--- src/rtl/wrapping_counter.sv ---
// Pointer counter that runs 0..MAXIMUM and toggles a lap bit each time it wraps to zero.
// The lap bit lets equal addresses be told apart as empty or full for any depth.
module wrapping_counter #(
  parameter int MAXIMUM = 15,
  parameter int WIDTH   = 4
) (
  input  logic             clock,
  input  logic             reset,
  input  logic             increment,
  output logic [WIDTH-1:0] count,
  output logic             lap
);

  // Advance on increment, wrapping explicitly at MAXIMUM rather than at 2^WIDTH
  always_ff @(posedge clock or posedge reset) begin
    if (reset) begin
      count <= '0;
      lap   <= 1'b0;
    end else if (increment) begin
      if (count == WIDTH'(MAXIMUM)) begin
        count <= '0;
        lap   <= ~lap;
      end else begin
        count <= count + WIDTH'(1);
      end
    end
  end

endmodule

--- src/rtl/fifo_controller.sv ---
// First-word-fall-through FIFO sequencer driving an external dual-port RAM.
// Flags and level derive combinationally from the registered pointers; error pulses are registered.
module fifo_controller #(
  parameter int WIDTH         = 8,
  parameter int DEPTH         = 16,
  parameter int ADDRESS_WIDTH = $clog2(DEPTH),
  parameter int LEVEL_WIDTH   = $clog2(DEPTH + 1)
) (
  input  logic                     clock,
  input  logic                     reset,
  input  logic                     write_enable,
  input  logic [WIDTH-1:0]         write_data,
  output logic                     full,
  input  logic                     read_enable,
  output logic [WIDTH-1:0]         read_data,
  output logic                     empty,
  output logic [LEVEL_WIDTH-1:0]   level,
  output logic                     overflow,
  output logic                     underflow,
  output logic                     memory_write_enable,
  output logic [ADDRESS_WIDTH-1:0] memory_write_address,
  output logic [WIDTH-1:0]         memory_write_data,
  output logic                     memory_read_enable,
  output logic [ADDRESS_WIDTH-1:0] memory_read_address,
  input  logic [WIDTH-1:0]         memory_read_data
);

  logic [ADDRESS_WIDTH-1:0] write_address_s;
  logic [ADDRESS_WIDTH-1:0] read_address_s;
  logic                     write_lap_s;
  logic                     read_lap_s;
  logic                     push_s;
  logic                     pop_s;
  logic                     empty_s;
  logic                     full_s;
  logic [LEVEL_WIDTH-1:0]   level_s;
  logic                     overflow_r;
  logic                     underflow_r;

  wrapping_counter #(.MAXIMUM(DEPTH - 1), .WIDTH(ADDRESS_WIDTH)) u_write_pointer (
    .clock     (clock),
    .reset     (reset),
    .increment (push_s),
    .count     (write_address_s),
    .lap       (write_lap_s)
  );

  wrapping_counter #(.MAXIMUM(DEPTH - 1), .WIDTH(ADDRESS_WIDTH)) u_read_pointer (
    .clock     (clock),
    .reset     (reset),
    .increment (pop_s),
    .count     (read_address_s),
    .lap       (read_lap_s)
  );

  assign empty_s = (write_address_s == read_address_s) && (write_lap_s == read_lap_s);
  assign full_s  = (write_address_s == read_address_s) && (write_lap_s != read_lap_s);
  // A rejected request never blocks the other side in the same cycle
  assign push_s  = write_enable && !full_s;
  assign pop_s   = read_enable && !empty_s;

  // Occupancy; when laps differ the writer is one lap ahead of the reader
  always_comb begin
    if (write_lap_s == read_lap_s) begin
      level_s = LEVEL_WIDTH'(write_address_s) - LEVEL_WIDTH'(read_address_s);
    end else begin
      level_s = LEVEL_WIDTH'(DEPTH) - LEVEL_WIDTH'(read_address_s) + LEVEL_WIDTH'(write_address_s);
    end
  end

  // One pulse per offending cycle, never sticky
  always_ff @(posedge clock or posedge reset) begin
    if (reset) begin
      overflow_r  <= 1'b0;
      underflow_r <= 1'b0;
    end else begin
      overflow_r  <= write_enable && full_s;
      underflow_r <= read_enable && empty_s;
    end
  end

  assign full                 = full_s;
  assign empty                = empty_s;
  assign level                = level_s;
  assign overflow             = overflow_r;
  assign underflow            = underflow_r;
  assign memory_write_enable  = push_s;
  assign memory_write_address = write_address_s;
  assign memory_write_data    = write_data;
  assign memory_read_enable   = !empty_s;
  assign memory_read_address  = read_address_s;
  assign read_data            = memory_read_data;

endmodule

--- config.mk ---
export PLATFORM = asap7
export DESIGN_NAME = fifo_controller
export DESIGN_NICKNAME = d
export VERILOG_FILES = /design/src/rtl/wrapping_counter.sv /design/src/rtl/fifo_controller.sv
export SDC_FILE = /design/constraint.sdc
export NUM_CORES = 1
export LEC_CHECK = 0
export BUFFER_PORTS_ARGS = -buffer_cell BUFx2_ASAP7_75t_R
export CAP_MARGIN = 30
export CORE_MARGIN = 2.5
export CORE_UTILIZATION = 44
export CORNER = TC
export CTS_CLUSTER_SIZE = 28
export DETAILED_ROUTE_END_ITERATION = 8
export PLACE_DENSITY_LB_ADDON = 0.3
export SLEW_MARGIN = 20
export SYNTH_ARGS = -nofsm -noshare
export SYNTH_HDL_FRONTEND = slang
export SYNTH_SLANG_ARGS = --single-unit
--- constraint.sdc ---
# times in ps, capacitances in fF
create_clock -name clock -period 370 [get_ports clock]
set_input_delay 55.5 -clock clock [delete_from_list [all_inputs] [get_ports clock]]
set_output_delay 55.5 -clock clock [all_outputs]
set_load 2 [all_outputs]
==> results_dict.tcl, run 1 <==
set metrics [dict create \
    slew_headroom_pct 66.4 \
    ys_seq_area_share_pct 39.0 \
    cts_setup_buffers 0 \
    rsz0062_at_grt "no" \
    ant_nets 0 \
    synth.distinct_cells 18 \
    grt_max_degree 13 \
    first_global_vias 722 \
    critPathMaxFanout 3 \
    drive_above_1_share_pct 50.0 \
    n_antenna_cell 0 \
    syn_area_um2 11.6 \
    port_buffers 22 \
    startpoint "u_read_pointer.count[0]$_DFFE_PP0P_" \
    maxCapViolations 0 \
    fmax_mhz 2820 \
    gr-total-overflow 0 \
    first_iter_violations 27 \
    hold_viol_final 0 \
    grt_pass1_wl_um 383 \
    die_y_um 10.1 \
    worstMarginPinSlew_ps 107 \
    hold_buffers 0 \
    final_util_pct 56.2 \
    rows 18 \
    final_common_cell "BUFx2" \
    clockBufferDepth 2 \
    pin_count 55 \
    vias_per_cell 5.06 \
    final_cell_mix "25 x BUFx2, 14 x INVx1, 12 x DFFASRHQNx1, 12 x TIEHIx1, 9 x XNOR2x2" \
    outcome "finished clean" \
    root_buffer "BUFx2" \
    ys_ff_latch 12 \
    worstPathRequired_ps 315 \
    area_growth_pct 19.0 \
    min_period_ps 355 \
    drv_slew 0 \
    worstSetupPathType "flop to output port" \
    start_kind "flop" \
    clk_latency_ps 41 \
    globalRouteTotalUtil_pct 3.12 \
    core_area_um2 24.7 \
    cts_made_buffers 3 \
    hold_class "input port to flop" \
    htreeDepth 1 \
    clk_pin_slew_ps 22 \
    drtPass1Iterations 2 \
    cp-end-kind "output port" \
    synthCells 83 \
    clock-sinks 12 \
    reg2reg_from "u_read_pointer.count[1]$_DFFE_PP0P_" \
    ff2ff_path_depth 5 \
    finalCritPeriodShare_pct 96.0 \
    skew_ps 2.62 \
    wl_per_cell_um 1.89 \
    drc 0 \
    place_congestion 0.458 \
    hold_start "write_enable" \
    hold-path-cell-count 2 \
    dieWidth_um 10.1 \
    cts_tree "built" \
    dr_total_vias 709 \
    netlist.area_leader.share_pct 39.0 \
    initial_utilization_pct 47.2 \
    yosys-top-cells-area "DFFASRHQNx1 39%, XNOR2x2 12%, BUFx2 10%" \
    yosysTopAreaCell "DFFASRHQNx1" \
    critPathArrivalTime_ps 300 \
    tns_ps 0 \
    avgSynthCellArea_um2 0.140 \
    setup_violations 0 \
    fin_nets 127 \
    yosys_warnings 1 \
    dp_hpwl_um 224 \
    cts_resized 0 \
    die_area_um2 103 \
    wirelength_um 265 \
]
metal layers:
layer,GRT usage [%],part of all wire (%),up-vias,wire [µm]
M1,-,-,261,-
M2,5.05,32,367,86
M3,4.53,35,38,92
M4,3.81,20,39,53
M5,2.47,12,4,32
M6,0.179,0,0,0
M7,0,0,-,0
layout make-up:
cell class              instances  area, µm²
flip-flops and latches         12       4.55
clock buffers                   3      0.219
inverters                      14      0.612
repair buffers                 24       1.78
tie cells                      12      0.525
multi-input cells              39       5.13
fillers                       150       10.8
well taps                      36       1.05
cell families (layout without fill, tap and decap cells):
group	count (synthesis)	count (layout)	share of synthesized area [%]
buf+inv	31	41	16.5
xor+xnor	17	17	23.7
flops	12	12	39.0
simple gates	15	15	12.1
other cells	1	12	0.375
fa+ha+maj	5	5	6.26
compound gates	2	2	2.00
sequential cells by signal (all words and copies together) (netlist names):
signal,cells
overflow,1
u_write_pointer.count,4
u_read_pointer.lap,1
u_read_pointer.count,4
underflow,1
u_write_pointer.lap,1
cell usage after synthesis (all sizes together):
cell and instances:
FA 1, AND4 2, OR5 2, BUF 17, MAJ 4, TIEHI 1
XOR2 6, AND3 3, AND2 5, INV 14, DFFASRHQN 12, XNOR2 11
NOR2 2, AOI21 2, NAND2 1
worst max-delay path: stages, from the launching register on:
cell         delay (ps)
DFFASRHQNx1          68
INVx1                23
NAND2x1              18
FAx1                 36
MAJx2                33
MAJx2                24
XNOR2x2              34
BUFx2                22
final timing paths:
| path | to | slack, ps |
|---|---|---|
| max reg2reg | u_write_pointer.count[3]$_DFFE_PP0P_ | 85 |
| max in group asynchronous | u_read_pointer.lap$_DFFE_PP0P_ | 310 |
| min reg2reg | u_read_pointer.count[3]$_DFFE_PP0P_ | 66 |
| min | overflow$_DFF_PP0_ | 35 |
| max | level[4] | 15 |
| min in group asynchronous | u_write_pointer.count[0]$_DFFE_PP0P_ | 36 |
through the flow:
step | hold WS [ps] | std cells | instance area (µm²) | setup slack [ps]
after floorplan | 59.1 | 94 | 12.1 | 74.8
after global placement | 66.1 | 135 | 13.5 | 58.4
after detailed placement | 67.7 | 135 | 13.5 | 54.9
after CTS | 35.1 | 138 | 13.7 | 5.62
after global routing | 31.6 | 140 | 13.9 | 2.98
final | 34.8 | 140 | 13.9 | 14.9
Power of run 1 is left out: the tool's default activity adds up to more than one toggle a clock period on the data nets, which glitch-free logic cannot reach.
==> run 2: changes to the inputs <==
--- a/config.mk
+++ b/config.mk
@@ -12,6 +12,7 @@
 export CORNER = TC
 export CTS_CLUSTER_SIZE = 28
 export DETAILED_ROUTE_END_ITERATION = 8
+export MAX_ROUTING_LAYER = M5
 export PLACE_DENSITY_LB_ADDON = 0.3
 export SLEW_MARGIN = 20
 export SYNTH_ARGS = -nofsm -noshare
==> run 2 against run 1 <==
Against the previous run:
- clock skew decreased by 0.10 ps
- critical path type unchanged
- sequential share of layout area unchanged
- critical endpoint unchanged
- clock-buffer cell count unchanged
- routed wire length decreased by 3.0%
- global-route usage increased by 0.89 points
- non-clock buffer count unchanged
- cell area unchanged
- first-iteration DRC count decreased by 63%
- register-to-register slack about the same
- maximum frequency decreased by 0.38%
- final cell count unchanged
- hold slack improved by 1.4 ps
==> results_dict.tcl, run 2 (synthesis results as in run 1) <==
set metrics [dict create \
    drt-m2-wl_um 84 \
    min_period_ps 356 \
    finalNonFillerCells 140 \
    fin_area_um2 13.9 \
    hold_class "input port to flop" \
    core_area_um2 24.7 \
    gr-total-overflow 0 \
    critPathMaxFanout 3 \
    outcome "finished clean" \
    critical_path.max_stage_delay_ps 68 \
    clockBufferDepth 2 \
    slew_headroom_pct 67.0 \
    path_depth 7 \
    critPathCapture "level[4]" \
    worstPathRequired_ps 315 \
    cts_tree "built" \
    htreeDepth 1 \
    vias_per_cell 5.06 \
    clock-sinks 12 \
    tns_ps 0 \
    die_y_um 10.1 \
    cp-end-kind "output port" \
    die_area_um2 103 \
    rsz0062_at_grt "no" \
    drc 0 \
    area_growth_pct 19.0 \
    drtPass1Iterations 3 \
    first_global_vias 715 \
    port_buffers 22 \
    globalRouteTotalUtil_pct 4.01 \
    critPathArrivalTime_ps 301 \
    startpoint "u_read_pointer.count[0]$_DFFE_PP0P_" \
    preCtsSetupSlack_ps 54.7 \
    fmax_mhz 2810 \
    drive_above_1_share_pct 50.0 \
    finalCritPeriodShare_pct 96.3 \
    grt_pass1_wl_um 381 \
    crit_path_cell_trace "INVx1, NAND2x1, FAx1, MAJx2, MAJx2, XNOR2x2, BUFx2" \
    critPathBufInv 2 \
    ff2ff_path_depth 5 \
    critPathTopFamily "adder cells" \
    top_regs "u_read_pointer.count x4, u_write_pointer.count x4" \
    reg2reg_to "u_write_pointer.count[3]$_DFFE_PP0P_" \
    root_buffer "BUFx2" \
    final_common_cell "BUFx2" \
    start_kind "flop" \
    cts_made_buffers 3 \
    clk_latency_ps 40 \
    r2r_slack_ps 86 \
    wl_per_cell_um 1.84 \
    fin_nets 127 \
    setup_violations 0 \
    slowest_stage "DFFASRHQNx1" \
    wirelength_um 257 \
    dr_wl_m3_um 88 \
    clk_pin_slew_ps 21 \
    initial_utilization_pct 47.2 \
    final_cell_mix "25 x BUFx2, 14 x INVx1, 12 x DFFASRHQNx1, 12 x TIEHIx1, 9 x XNOR2x2" \
    fillers 136 \
    cpMostUsedCell "MAJx2" \
    setup_ws_ps 13.6 \
    dp_cells 135 \
    worstMarginPinSlew_ps 106 \
    wl_m4_um 52 \
    drv_slew 0 \
    grt_max_degree 13 \
    hold_viol_final 0 \
    dieWidth_um 10.1 \
    maxCapViolations 0 \
    ant_nets 0 \
    n_antenna_cell 0 \
    first_iter_violations 10 \
    place_congestion 0.498 \
    worstSetupPathType "flop to output port" \
    skew_ps 2.52 \
    dr_total_vias 709 \
    reg2reg_from "u_read_pointer.count[1]$_DFFE_PP0P_" \
    pin_count 55 \
    dp_hpwl_um 222 \
    rows 18 \
    dpl_cell_area_um2 13.5 \
]
## run 2: what timing repair did
item | in CTS | in global routing
resized for setup | 0 | 0
setup buffers | 0 | 2
hold buffers | 0 | 0
endpoints found under the hold margin | 0 | 0
setup endpoints to repair | 0 | 1
## run 2: through the flow
| stage | hold WS (ps) | util, % |
|---|---|---|
| 6_report | 36.2 | 56.2 |
| 5_1_grt | 33.0 | 56.2 |
| 4_1_cts | 34.9 | 55.5 |
| 3_5_place_dp | 67.7 | 54.6 |
| 3_3_place_gp | 66.2 | 54.6 |
| 2_1_floorplan | 59.1 | - |
## run 2: worst min-delay path by stage
stage,start,endpoint,slack [ps],depth (start not counted)
final,write_enable,overflow$_DFF_PP0_,36,2
after global routing,read_enable,underflow$_DFF_PP0_,33,2
after floorplan,reset,overflow$_DFF_PP0_,59,1
after CTS,write_enable,overflow$_DFF_PP0_,35,2
after global placement,u_read_pointer.count[3]$_DFFE_PP0P_,u_read_pointer.count[3]$_DFFE_PP0P_,66,1
after detailed placement,u_read_pointer.count[3]$_DFFE_PP0P_,u_read_pointer.count[3]$_DFFE_PP0P_,68,1
## run 2: area by class of cell
type	count	area (µm²)	area share (%)
Multi-Input combinational cell	39	5.13	37.0
Sequential cell	12	4.55	32.8
Timing Repair Buffer	24	1.78	12.8
Tap cell	36	1.05	7.57
Inverter	14	0.612	4.42
Tie cell	12	0.525	3.79
Clock buffer	3	0.219	1.58
## run 2: metal layers
metal,up-vias,share of wire [%],track usage (%)
M7,-,0,-
M6,0,0,-
M5,0,12,2.43
M4,43,20,3.61
M3,42,34,4.44
M2,364,33,5.22
M1,260,-,-
Power of run 2 is left out for the same reason.
==> run 3: changes to the inputs <==
--- a/config.mk
+++ b/config.mk
@@ -8,7 +8,7 @@
 export BUFFER_PORTS_ARGS = -buffer_cell BUFx2_ASAP7_75t_R
 export CAP_MARGIN = 30
 export CORE_MARGIN = 2.5
-export CORE_UTILIZATION = 44
+export CORE_UTILIZATION = 40
 export CORNER = TC
 export CTS_CLUSTER_SIZE = 28
 export DETAILED_ROUTE_END_ITERATION = 8
@@ -18,3 +18,4 @@
 export SYNTH_ARGS = -nofsm -noshare
 export SYNTH_HDL_FRONTEND = slang
 export SYNTH_SLANG_ARGS = --single-unit
+export TNS_END_PERCENT = 20
==> constraint.sdc (replaced) <==
# times in ps, capacitances in fF
create_clock -name clock -period 305 [get_ports clock]
set_input_delay 45.75 -clock clock [delete_from_list [all_inputs] [get_ports clock]]
set_output_delay 45.75 -clock clock [all_outputs]
set_load 2 [all_outputs]
==> run 3 against run 2 <==
Against the previous run:
- the flow now finishes with violations (setup timing)
- global-route usage shrank 0.47 points
- non-clock buffer count increased by 9
- via count is 6.5% higher
- utilization is 1.3 points lower
- largest cell class unchanged
- sequential share of layout area down 2.6 points
- flip-flop and latch count unchanged
- hold slack got worse by 12 ps
- register-to-register slack got worse by 68 ps
- die area up 5.0%
- routed wire length down 5.4%
- setup slack got worse by 31 ps
- final cell count is 7.9% higher
- highest routed layer unchanged
==> results_dict.tcl, run 3 (synthesis results as in run 1) <==
set metrics [dict create \
    grt_max_degree 13 \
    hold_buffers 0 \
    cts_tree "built" \
    rows 19 \
    min_period_ps 322 \
    dr_wl_m3_um 90 \
    critPathTopFamily "adder cells" \
    pin_count 55 \
    slowest_stage "DFFASRHQNx1" \
    fmax_mhz 3100 \
    die_area_um2 108 \
    clk_latency_ps 41 \
    drt-m2-wl_um 97 \
    critPathBufInv 2 \
    cp-end-kind "output port" \
    critPathArrivalTime_ps 277 \
    outcome "finished, violations left" \
    grt_pass1_wl_um 364 \
    worstMarginPinSlew_ps 104 \
    clock-sinks 12 \
    failed_checks "setup timing" \
    critPathMaxFanout 2 \
    hold_class "input port to asynchronous set/reset pin" \
    finalCritPeriodShare_pct 106 \
    ant_nets 0 \
    cts_made_buffers 3 \
    wl_m4_um 38 \
    drive_above_1_share_pct 56.6 \
    top_regs "u_read_pointer.count x4, u_write_pointer.count x4" \
    drv_slew 0 \
    dieWidth_um 10.4 \
    port_buffers 22 \
    final_cell_mix "20 x BUFx2, 13 x BUFx3, 12 x INVx1, 12 x DFFASRHQNx1, 12 x TIEHIx1" \
    start_kind "flop" \
    worstPathRequired_ps 259 \
    fillers 153 \
    dpl_cell_area_um2 13.9 \
    slew_headroom_pct 67.6 \
    maxCapViolations 0 \
    first_iter_violations 13 \
    final_common_cell "BUFx2" \
    multi_input_area_um2 5.19 \
    root_buffer "BUFx2" \
    final_util_pct 54.9 \
    vias_per_cell 5.00 \
    first_global_vias 658 \
    regArea_um2 4.55 \
    crit_path_cell_trace "INVx2, NAND2x2, FAx1, MAJx2, MAJx2, XNOR2x2, BUFx6f" \
    setup_violations 4 \
    wl_per_cell_um 1.61 \
    critical_path.max_stage_delay_ps 67 \
    place_congestion 0.509 \
    rsz0062_at_grt "yes" \
    core_area_um2 27.4 \
    clk_pin_slew_ps 22 \
    fin_area_um2 15.0 \
    dr_total_vias 755 \
    cpMostUsedCell "MAJx2" \
    hold_viol_final 0 \
    gr-total-overflow 0 \
    globalRouteTotalUtil_pct 3.54 \
    htreeDepth 1 \
    setup_ws_ps -17.2 \
    dp_hpwl_um 202 \
    initial_utilization_pct 42.5 \
    clockBufferDepth 2 \
    n_antenna_cell 0 \
    skew_ps 2.78 \
    fin_nets 136 \
    die_y_um 10.4 \
    drc 0 \
    wirelength_um 243 \
    worstSetupPathType "flop to output port" \
    area_growth_pct 29.2 \
    drtPass1Iterations 3 \
]
run 3: what timing repair did:
item | 4_1_cts | 5_1_grt
pin swaps | 8 | 1
setup buffers | 5 | 2
hold endpoints to repair | 0 | 0
setup endpoints to repair | 5 | 6
gates cloned | 0 | 0
gates resized for setup | 7 | 4
run 3: per-stage QoR:
stage          std cells  hold WS (ps)  setup TNS (ps)  setup WS (ps)
2_1_floorplan         94          49.4               0           19.5
3_3_place_gp         141          67.1               0           12.4
3_5_place_dp         141          67.4               0           11.6
4_1_cts              149          24.5           -41.2          -20.5
5_1_grt              151          24.2           -81.4          -27.6
6_report             151          24.2           -33.4          -17.2
run 3: worst paths after layout:
kind | slack, ps | to | cells past startpoint | from
min | 24 | overflow$_DFF_PP0_ | 2 | reset
max reg2reg | 18 | u_read_pointer.count[3]$_DFFE_PP0P_ | 6 | u_write_pointer.count[0]$_DFFE_PP0P_
min reg2reg | 67 | u_read_pointer.count[3]$_DFFE_PP0P_ | 1 | u_read_pointer.count[3]$_DFFE_PP0P_
max in group asynchronous | 256 | u_read_pointer.count[3]$_DFFE_PP0P_ | 2 | reset
min in group clock | 25 | overflow$_DFF_PP0_ | 2 | write_enable
max | -17 | level[4] | 7 | u_read_pointer.count[0]$_DFFE_PP0P_
run 3: worst register-to-register path: stages (launching register included):
cell         delay, ps
DFFASRHQNx1         71
BUFx3               30
XOR2x2              37
OR5x1               30
AND3x2              39
AND3x1              36
XNOR2x1             25
run 3: layout make-up:
type	count	share of cell area [%]
Clock buffer	3	1.45
Inverter	14	4.26
Multi-Input combinational cell	39	34.5
Sequential cell	12	30.2
Tap cell	38	7.36
Tie cell	12	3.49
Timing Repair Buffer	33	18.7
run 3: metal layers:
layer | global-route usage [%] | vias to the layer above | part of all wire [%]
M1 | - | 280 | -
M2 | 5.89 | 385 | 40
M3 | 3.84 | 50 | 37
M4 | 2.56 | 40 | 16
M5 | 1.40 | 0 | 7.0
M6 | - | 0 | 0
M7 | - | - | 0
Power of run 3 is left out for the same reason.
